### src/rtl/aes_cbc_dec_chain_pkg.sv
// Shared AES block type and core-latency helper for the CBC decrypt chain.
// Combinational definitions only; no state, no backpressure.
package aes_cbc_dec_chain_pkg;

  typedef logic [127:0] block_t;

  // Load-to-pt_valid latency of the pipelined decrypt core for a given round count.
  function automatic int aes_latency(input int nr);
    return nr + 2;
  endfunction

endpackage

### src/rtl/aes_cbc_dec_chain_if.sv
// Core-side strobes in, CBC plaintext and status out; the core has no backpressure.
// master drives ct/iv/core outputs, slave is the CBC post-processor.
interface aes_cbc_dec_chain_if #(parameter int DEPTH = 12);
  import aes_cbc_dec_chain_pkg::*;

  localparam int CW = $clog2(DEPTH + 1);

  logic          iv_load;
  block_t        iv;
  logic          ct_load;
  block_t        ct;
  logic          pt_valid;
  block_t        pt_raw;
  logic          out_valid;
  block_t        out_pt;
  logic [CW-1:0] inflight;
  logic          err;

  modport master (
    output iv_load, iv, ct_load, ct, pt_valid, pt_raw,
    input  out_valid, out_pt, inflight, err
  );

  modport slave (
    input  iv_load, iv, ct_load, ct, pt_valid, pt_raw,
    output out_valid, out_pt, inflight, err
  );

endinterface

### src/rtl/aes_cbc_dec_chain_ct_fifo.sv
// Ciphertext FIFO of arbitrary depth; head is combinational, push/pop take effect on the clock edge.
// No backpressure: an illegal push or pop is simply not performed, full accepts push only with a pop.
module aes_cbc_dec_chain_ct_fifo
  import aes_cbc_dec_chain_pkg::*;
#(
  parameter int DEPTH = 12
) (
  input  logic                       clk,
  input  logic                       rst,
  input  logic                       push,
  input  block_t                     din,
  input  logic                       pop,
  output block_t                     head,
  output logic                       full,
  output logic                       empty,
  output logic [$clog2(DEPTH+1)-1:0] count
);

  localparam int CW = $clog2(DEPTH + 1);
  localparam int PW = (DEPTH > 1) ? $clog2(DEPTH) : 1;

  block_t        mem [DEPTH];
  logic [PW-1:0] wr_ptr;
  logic [PW-1:0] rd_ptr;
  logic          do_push;
  logic          do_pop;

  // Non-power-of-two depth: wrap explicitly at DEPTH-1.
  function automatic logic [PW-1:0] bump(input logic [PW-1:0] p);
    return (p == PW'(DEPTH - 1)) ? '0 : p + PW'(1);
  endfunction

  assign empty   = (count == '0);
  assign full    = (count == CW'(DEPTH));
  assign do_pop  = pop & ~empty;
  assign do_push = push & (~full | do_pop);
  assign head    = mem[rd_ptr];

  always_ff @(posedge clk or posedge rst) begin
    if (rst) begin
      wr_ptr <= '0;
      rd_ptr <= '0;
      count  <= '0;
    end else begin
      if (do_push) wr_ptr <= bump(wr_ptr);
      if (do_pop)  rd_ptr <= bump(rd_ptr);
      case ({do_push, do_pop})
        2'b10:   count <= count + CW'(1);
        2'b01:   count <= count - CW'(1);
        default: count <= count;
      endcase
    end
  end

  always_ff @(posedge clk) begin
    if (do_push) mem[wr_ptr] <= din;
  end

endmodule

### src/rtl/aes_cbc_dec_chain.sv
// CBC chaining after the AES decrypt core: out_pt = pt_raw ^ previous ct (or IV), registered, 1-cycle latency.
// Core cannot be stalled, so overflow/underflow/late IV loads are dropped and latched in sticky err.
module aes_cbc_dec_chain
  import aes_cbc_dec_chain_pkg::*;
#(
  parameter int Nk = 4
) (
  input  logic                  clk,
  input  logic                  rst,
  aes_cbc_dec_chain_if.slave    bus
);

  localparam int NR    = Nk + 6;
  localparam int DEPTH = aes_latency(NR);
  localparam int CW    = $clog2(DEPTH + 1);

  block_t        head;
  block_t        chain;
  block_t        out_pt_q;
  logic          out_valid_q;
  logic          err_q;
  logic          full;
  logic          empty;
  logic [CW-1:0] count;

  logic pop_ok;
  logic underflow;
  logic overflow;
  logic iv_ok;
  logic iv_bad;

  aes_cbc_dec_chain_ct_fifo #(.DEPTH(DEPTH)) u_fifo (
    .clk   (clk),
    .rst   (rst),
    .push  (bus.ct_load),
    .din   (bus.ct),
    .pop   (bus.pt_valid),
    .head  (head),
    .full  (full),
    .empty (empty),
    .count (count)
  );

  assign pop_ok    = bus.pt_valid & ~empty;
  assign underflow = bus.pt_valid & empty;
  assign overflow  = bus.ct_load & full & ~pop_ok;
  // An IV may only replace the chain between messages, never under a live block.
  assign iv_ok     = bus.iv_load & (count == '0) & ~pop_ok;
  assign iv_bad    = bus.iv_load & ~iv_ok;

  always_ff @(posedge clk or posedge rst) begin
    if (rst) begin
      chain       <= '0;
      out_pt_q    <= '0;
      out_valid_q <= 1'b0;
      err_q       <= 1'b0;
    end else begin
      out_valid_q <= pop_ok;
      if (pop_ok) begin
        out_pt_q <= bus.pt_raw ^ chain;
        chain    <= head;
      end else if (iv_ok) begin
        chain <= bus.iv;
      end
      if (underflow | overflow | iv_bad) err_q <= 1'b1;
    end
  end

  assign bus.out_valid = out_valid_q;
  assign bus.out_pt    = out_pt_q;
  assign bus.inflight  = count;
  assign bus.err       = err_q;

endmodule

### src/flat_wrapper.sv
// flat-port wrapper written by rule: the top's interface ports become plain ports
module aes_cbc_dec_chain_flat import aes_cbc_dec_chain_pkg::*;
#(
  parameter int Nk = 4
)
  (clk, rst, bus_iv_load, bus_iv, bus_ct_load, bus_ct, bus_pt_valid, bus_pt_raw, bus_out_valid, bus_out_pt, bus_inflight, bus_err);
  aes_cbc_dec_chain_if #(.DEPTH(12)) bus_i ();
  input  logic clk;
  input  logic rst;
  input wire logic [$bits(bus_i.iv_load)-1:0] bus_iv_load;
  input wire logic [$bits(bus_i.iv)-1:0] bus_iv;
  input wire logic [$bits(bus_i.ct_load)-1:0] bus_ct_load;
  input wire logic [$bits(bus_i.ct)-1:0] bus_ct;
  input wire logic [$bits(bus_i.pt_valid)-1:0] bus_pt_valid;
  input wire logic [$bits(bus_i.pt_raw)-1:0] bus_pt_raw;
  output wire logic [$bits(bus_i.out_valid)-1:0] bus_out_valid;
  output wire logic [$bits(bus_i.out_pt)-1:0] bus_out_pt;
  output wire logic [$bits(bus_i.inflight)-1:0] bus_inflight;
  output wire logic [$bits(bus_i.err)-1:0] bus_err;
  assign bus_i.iv_load = bus_iv_load;
  assign bus_i.iv = bus_iv;
  assign bus_i.ct_load = bus_ct_load;
  assign bus_i.ct = bus_ct;
  assign bus_i.pt_valid = bus_pt_valid;
  assign bus_i.pt_raw = bus_pt_raw;
  assign bus_out_valid = bus_i.out_valid;
  assign bus_out_pt = bus_i.out_pt;
  assign bus_inflight = bus_i.inflight;
  assign bus_err = bus_i.err;
  aes_cbc_dec_chain #(.Nk(Nk)) u_core (.clk(clk), .rst(rst), .bus(bus_i));
endmodule
### config.mk
export PLATFORM = ihp-sg13g2
export DESIGN_NAME = aes_cbc_dec_chain_flat
export DESIGN_NICKNAME = d
export VERILOG_FILES = /design/src/rtl/aes_cbc_dec_chain_pkg.sv /design/src/rtl/aes_cbc_dec_chain_if.sv /design/src/rtl/aes_cbc_dec_chain_ct_fifo.sv /design/src/rtl/aes_cbc_dec_chain.sv /design/src/flat_wrapper.sv
export SDC_FILE = /design/constraint.sdc
export NUM_CORES = 2
export LEC_CHECK = 0
export BUFFER_PORTS_ARGS = -buffer_cell sg13g2_buf_1
export CAP_MARGIN = 5
export CORE_MARGIN = 24
export CORE_UTILIZATION = 60
export CTS_CLUSTER_DIAMETER = 50
export CTS_CLUSTER_SIZE = 8
export DETAILED_ROUTE_END_ITERATION = 10
export MAX_ROUTING_LAYER = Metal4
export PLACE_DENSITY = 0.82
export SLEW_MARGIN = 20
export SYNTH_ARGS = -nofsm -noshare
export SYNTH_HDL_FRONTEND = slang
export SYNTH_SLANG_ARGS = --single-unit
### constraint.sdc
create_clock -name clk -period 6.45 [get_ports clk]
set_input_delay 0.9675 -clock clk [delete_from_list [all_inputs] [get_ports clk]]
set_output_delay 0.9675 -clock clk [all_outputs]
set_load 0.02 [all_outputs]
# Word level (Yosys, flattened, before mapping)
# Memories as Yosys holds them, arrays and structs flattened.
# Index checks and enable logic that the tools add are counted.
[word_totals] in_bits=389 elab_cells=43 ram_bits=1536 out_inout_bits=134 memories=1 reg_bits=270
[classes] reduce_logical=3 n_mux=7 n_addsub=4 n_bitwise=16 eq_ne=5
[mem_list] name="u_core.u_fifo.mem" words=12 width=128 read_ports=1 rd_clocked_by_memory_dff=0 write_ports=1 line_no="aes_cbc_dec_chain_ct_fifo.sv:22" text="block_t mem [DEPTH];"
[op_table] op="2-to-1 mux 128 bit" count=2
[op_table] op="XOR 128 bit" count=1
[op_table] op="adder 4 x 1 -> 4 bit (second input constant)" count=3
[op_table] op="equality test 4 bit (second input constant)" count=3
[op_table] op="bitwise AND 1 bit" count=8
[op_table] op="2-to-1 mux 4 bit" count=2
[op_table] op="one-hot mux 4 bit (2 select lines)" count=1
[op_table] op="logical NOT 4 bit" count=1
[op_table] op="inverter 1 bit" count=4
[op_table] op="nonzero test 2 bit" count=2
[op_table] op="subtractor 4 x 1 -> 4 bit (second input constant)" count=1
[op_table] op="OR 1 bit" count=3
[op_table] op="equality test 2 x 1 -> 1 bit (second input constant)" count=1
[op_table] op="equality test 2 bit (second input constant)" count=1
[op_table] op="2-to-1 mux 1 bit" count=2

# Depth between registers and ports, before layout
[depth] depth_word=8 depth_mapped=11 ltp_nobuf=5

# By module
# A second synthesis with hierarchy kept.
[hier_totals] hier_cells=6761 hier_area_um2=159275.9
[modules_own_cells] mod="aes_cbc_dec_chain_ct_fifo" cells_per_inst=5353 n_inst=1 area_per_inst_um2=135171.0 seq_area_each_um2=75834.7
[modules_own_cells] mod="aes_cbc_dec_chain" cells_per_inst=1408 n_inst=1 area_per_inst_um2=24104.9 seq_area_each_um2=12639.1

# Least setup slack after synthesis
# Ideal clock, no wire load.
[synth_timing] path_type="in2reg" from="in bus_pt_valid" to="mem u_core.u_fifo.mem[1][100] (netlist name)" setup_time_ns=0.122 t_arrival_ns=1.916 n_path_buf=6 t_required_ns=6.328 stages=9 path_slack_ns=4.411 cell_sequence="buf_2 -> or4_2 -> buf_8 -> buf_16 -> nand4_1 -> buf_8 -> buf_16 -> buf_16 -> mux2_1"
[synth_between] elab_chain_cells=5
[synth_lines] item="start: declaration" line_no="flat_wrapper.sv:14" text="input wire logic [$bits(bus_i.pt_valid)-1:0] bus_pt_valid;"
[synth_lines] item="bitwise AND 1 bit" line_no="aes_cbc_dec_chain_ct_fifo.sv:35" text="assign do_pop = pop & ~empty;"
[synth_lines] item="OR 1 bit" line_no="aes_cbc_dec_chain_ct_fifo.sv:36" text="assign do_push = push & (~full | do_pop);"
[synth_lines] item="bitwise AND 1 bit" line_no="aes_cbc_dec_chain_ct_fifo.sv:36"
[synth_lines] item="2-to-1 mux 1 bit" line_no="aes_cbc_dec_chain_ct_fifo.sv:56" text="if (do_push) mem[wr_ptr] <= din;"
[synth_lines] item="2-to-1 mux 1 bit (implied by the code)" line_no="aes_cbc_dec_chain_ct_fifo.sv:56"
[synth_lines] item="end: declaration" line_no="aes_cbc_dec_chain_ct_fifo.sv:22"
# Every way passes these cells.

# Worst setup path in the final report
[layout_timing] from="reg u_core.u_fifo.count[0]" to="reg u_core.out_pt_q[73], in the netlist u_core.bus.out_pt[73]"
[layout_between] elab_chain_cells=3
[layout_lines] item="start: declaration" line_no="aes_cbc_dec_chain_ct_fifo.sv:16" text="output logic [$clog2(DEPTH+1)-1:0] count"
[layout_lines] item="start signal: assignment" line_no="aes_cbc_dec_chain_ct_fifo.sv:48" text="2'b10: count <= count + CW'(1);"
[layout_lines] item="start signal: assignment" line_no="aes_cbc_dec_chain_ct_fifo.sv:49" text="2'b01: count <= count - CW'(1);"
[layout_lines] item="start signal: assignment" line_no="aes_cbc_dec_chain_ct_fifo.sv:50" text="default: count <= count;"
[layout_lines] item="logical NOT 4 bit" line_no="aes_cbc_dec_chain_ct_fifo.sv:33" text="assign empty = (count == '0);"
[layout_lines] item="inverter 1 bit" line_no="aes_cbc_dec_chain.sv:44" text="assign pop_ok = bus.pt_valid & ~empty;"
[layout_lines] item="bitwise AND 1 bit" line_no="aes_cbc_dec_chain.sv:44"
[layout_lines] item="end signal: assignment" line_no="aes_cbc_dec_chain.sv:60" text="out_pt_q <= bus.pt_raw ^ chain;"
[layout_lines] item="end: declaration" line_no="aes_cbc_dec_chain.sv:19" text="block_t out_pt_q;"
# Every way passes these cells.
# A chain may end at the register's enable or synchronous reset.

==> impl_metrics.py <==
metrics = {
    "power_and_ir_drop": {
        "combPwrFrac": 0.237,
        "p_per_area_mw_per_mm2": 267,
        "seqPwrFrac": 0.498,
        "p_clk_frac": 0.265,
        "peakVddDrop_mv": 7.94,
        "p_leak_nw": 6170,
        "intPower_mw": 38.3,
        "p_sw_mw": 11.1,
        "switching_share": 0.224,
        "p_total_mw": 49.4,
    },
    "die": {
        "pin_count": 523,
        "initial_core_util": 0.605,
        "die_area_sq_mm": 0.312,
        "tap_cells": 0,
        "fp-row-count": 134,
        "die_h_microns": 558,
        "core_area_sq_mm": 0.258,
        "die_w_microns": 558,
    },
    "worst_hold_path": {
        "hp-class": "reg -> reg",
        "min_path_cells": 2,
    },
    "route": {
        "routed_wl_mm": 296,
        "drcViolationCount": 0,
        "wl_metal3_mm": 130,
        "drt-metal2-wl_mm": 158,
        "first_pass_iters": 5,
        "viasPerCell": 5.93,
        "initialDrtViolationCount": 2427,
        "route.vias.total": 52900,
        "ant_nets": 0,
        "wl_per_cell_microns": 33.1,
        "wl_metal4_mm": 8.29,
    },
    "clocking": {
        "clk_latency_ps": 440,
        "clk_pin_slew_worst_paths_ps": 20,
        "cts_buffers": 348,
        "cts_sinks": 1806,
        "h-tree-depth": 6,
        "cts_buffer_depth": 4,
        "cts_hold_buf": 0,
        "cts_tree": "built",
        "cts_setup_buffers": 0,
        "cts-root-buf": "buf_16",
        "postCtsResizedCells": 0,
    },
    "worst_setup_path": {
        "worst-r2r-cell-count": 13,
        "crit_fanout": 8,
        "path_class": "reg -> reg",
        "crit_required_ps": 6750,
        "endpoint_kind": "flop",
        "startpoint_type": "flop",
        "crit_arrival_ps": 3640,
    },
    "final_layout": {
        "stdcell_area_sq_mm": 0.185,
        "area_delta_synth_final_pct": 18.5,
        "fin_util": 0.717,
        "finalNetCount": 9148,
        "layout-drive-gt1-share": 0.0538,
    },
    "timing": {
        "hold_viol_final": 0,
        "slew_headroom": 0.530,
        "clock_skew_ps": 18.0,
        "holdWs_ps": 277,
        "fmaxAchievable_ghz": 0.300,
        "min_period_over_period": 0.517,
        "setup_tns_ps": 0,
        "rsz0062_at_grt": "no",
        "drv_fanout": 1,
        "setup_viol": 0,
        "slew_violations": 0,
        "tightest_slew_ps": 1180,
        "min_period_ps": 3330,
    },
    "placement": {
        "gp_congestion": 0.682,
        "dpl_cell_area_sq_mm": 0.166,
        "portBuffers": 522,
        "hpwlAfterDp_mm": 224,
    },
    "yosys": {
        "synth_top_area_share": 0.566,
        "synth_warnings": 1,
        "synthDistinctLibCells": 36,
        "syn_inst": 6289,
        "yosys-top-cells-area": "dfrbpq_1 57%, mux2_1 24%, mux4_1 3.2%, nor2_1 2.3%, buf_8 1.9%",
        "yosysSeqAreaShare": 0.566,
        "synth-seq-cells": 1806,
        "netlist_area_sq_mm": 0.156,
        "yosys.area.top_type": "dfrbpq_1",
        "avgSynthCellArea_sq_um": 24.8,
    },
    "run": {
        "max_cap_violations": 0,
    },
    "status": {
        "status": "finished, violations left",
        "violations": "fanout limit",
    },
    "global_routing": {
        "grt_max_degree": 17,
        "gr-total-overflow": 0,
        "grt_pass1_wl_mm": 445,
        "track_usage": 0.164,
        "grt_pass1_vias": 58100,
        "antenna_found_initial": 10,
    },
}
-- layout by cell type, fill, tap and decap left out, types with 19 or more instances in the layout --
| cell | instances |
|---|---|
| a221oi_1 | 136 |
| buf_1 | 1287 |
| inv_1 | 170 |
| o21ai_1 | 255 |
| nand2_1 | 140 |
| buf_8 | 23 |
| nor2_1 | 485 |
| mux2_1 | 2047 |
| inv_2 | 38 |
| buf_16 | 391 |
| dfrbpq_1 | 1806 |
| or4_1 | 117 |
| inv_4 | 19 |
| xnor2_1 | 132 |
| mux4_1 | 131 |
| tiehi | 1536 |
| a21oi_1 | 124 |
-- synth_stat cells --
cell type	n
or4_1	117
nor2_1	485
buf_8	125
nand3b_1	5
nor4_2	1
tiehi	1
inv_8	1
buf_2	124
dfrbpq_1	1806
nand2b_2	1
buf_1	293
a21o_1	1
mux2_1	2047
or4_2	1
and3_1	3
nand3_1	16
and2_1	8
mux4_1	131
a21oi_1	124
nand2b_1	5
a22oi_1	7
inv_2	1
and4_1	4
a221oi_1	136
nor2b_1	8
nand2_1	140
or2_1	2
or3_1	1
nor3_1	1
nor2_2	1
inv_1	130
o21ai_1	255
nand4_1	12
xnor2_1	132
buf_4	100
buf_16	64
-- cell families (layout without fill, tap and decap cells) --
group	after synthesis	in the layout	synth area share
DFF	1806	1806	0.566
xor gates and xnor gates	132	132	0.0123
buffers and inverters	838	1933	0.0722
other	1	1543	0.0000464
AOI/OAI and AO/OA	523	523	0.0352
and+or+nand+nor	811	811	0.0446
muxes	2178	2178	0.270
-- routing by layer --
metal   global-route usage  vias up  share of wire
Metal4             0.00531        0          0.028
Metal1                   -    27400              -
Metal2               0.291    24700           0.53
Metal3               0.190      859           0.44
Metal5                   -        -              0
-- path summary, 6_finish.rpt --
path | start | to | slack (ps)
min in group asynchronous | rst | u_core.bus.out_pt[54]$_DFFE_PP0P_ | 1140
max | u_core.u_fifo.count[0]$_DFFE_PP0P_ | u_core.bus.out_pt[73]$_DFFE_PP0P_ | 3120
max reg2reg | u_core.u_fifo.count[0]$_DFFE_PP0P_ | u_core.bus.out_pt[73]$_DFFE_PP0P_ | 3120
max in group asynchronous | rst | u_core.chain[11]$_DFFE_PP0P_ | 4030
min | u_core.bus.out_pt[24]$_DFFE_PP0P_ | u_core.bus.out_pt[24]$_DFFE_PP0P_ | 280
min reg2reg | u_core.bus.out_pt[24]$_DFFE_PP0P_ | u_core.bus.out_pt[24]$_DFFE_PP0P_ | 280
-- per-stage QoR --
step / worst slack, ps / instances
final: 3120 / 8926
after global routing: 2920 / 8926
after CTS: 3200 / 8919
after detailed placement: 2770 / 8409
after global placement: 2820 / 8409
after floorplan: 716 / 7824
-- sequential cells by signal, summed over array words and instances, names as in the netlist --
| name | cells |
|---|---|
| u_core.bus.err | 1 |
| u_core.u_fifo.rd_ptr | 4 |
| u_core.u_fifo.count | 4 |
| u_core.bus.out_pt | 128 |
| u_core.u_fifo.wr_ptr | 4 |
| u_core.u_fifo.mem | 1536 |
| u_core.chain | 128 |
| u_core.bus.out_valid | 1 |
-- layout make-up --
cell class | count | area [sq um]
Sequential cell | 1806 | 88500
Inverter | 132 | 733
Clock inverter | 96 | 693
Clock buffer | 414 | 18300
Antenna cell | 7 | 38.1
Multi-Input combinational cell | 3644 | 56500
Fill cell | 10000 | 73200
Tie cell | 1536 | 11100
Timing Repair Buffer | 1291 | 9380
-- power groups by stage --
stage | clock network, mW | registers (mW) | logic (mW)
2_1_floorplan | 0 | 24.2 | 9.38
3_3_place_gp | 0 | 24.5 | 11.3
3_5_place_dp | 0 | 24.7 | 11.5
4_1_cts | 13.1 | 24.6 | 11.7
5_1_grt | 13.6 | 25.0 | 12.7
6_report | 13.1 | 24.6 | 11.7
-- worst max-delay path, cell delays in order, from the launching register on --
cell      delay [ps]
dfrbpq_1         220
nor4_2           460
nand2b_1         280
buf_1            310
buf_1            300
buf_1            270
buf_1            290
buf_1            210
buf_1            170
buf_1            190
buf_1            160
buf_1            180
nand2_1          100
o21ai_1           40
Power figures use the tool's default switching activity.
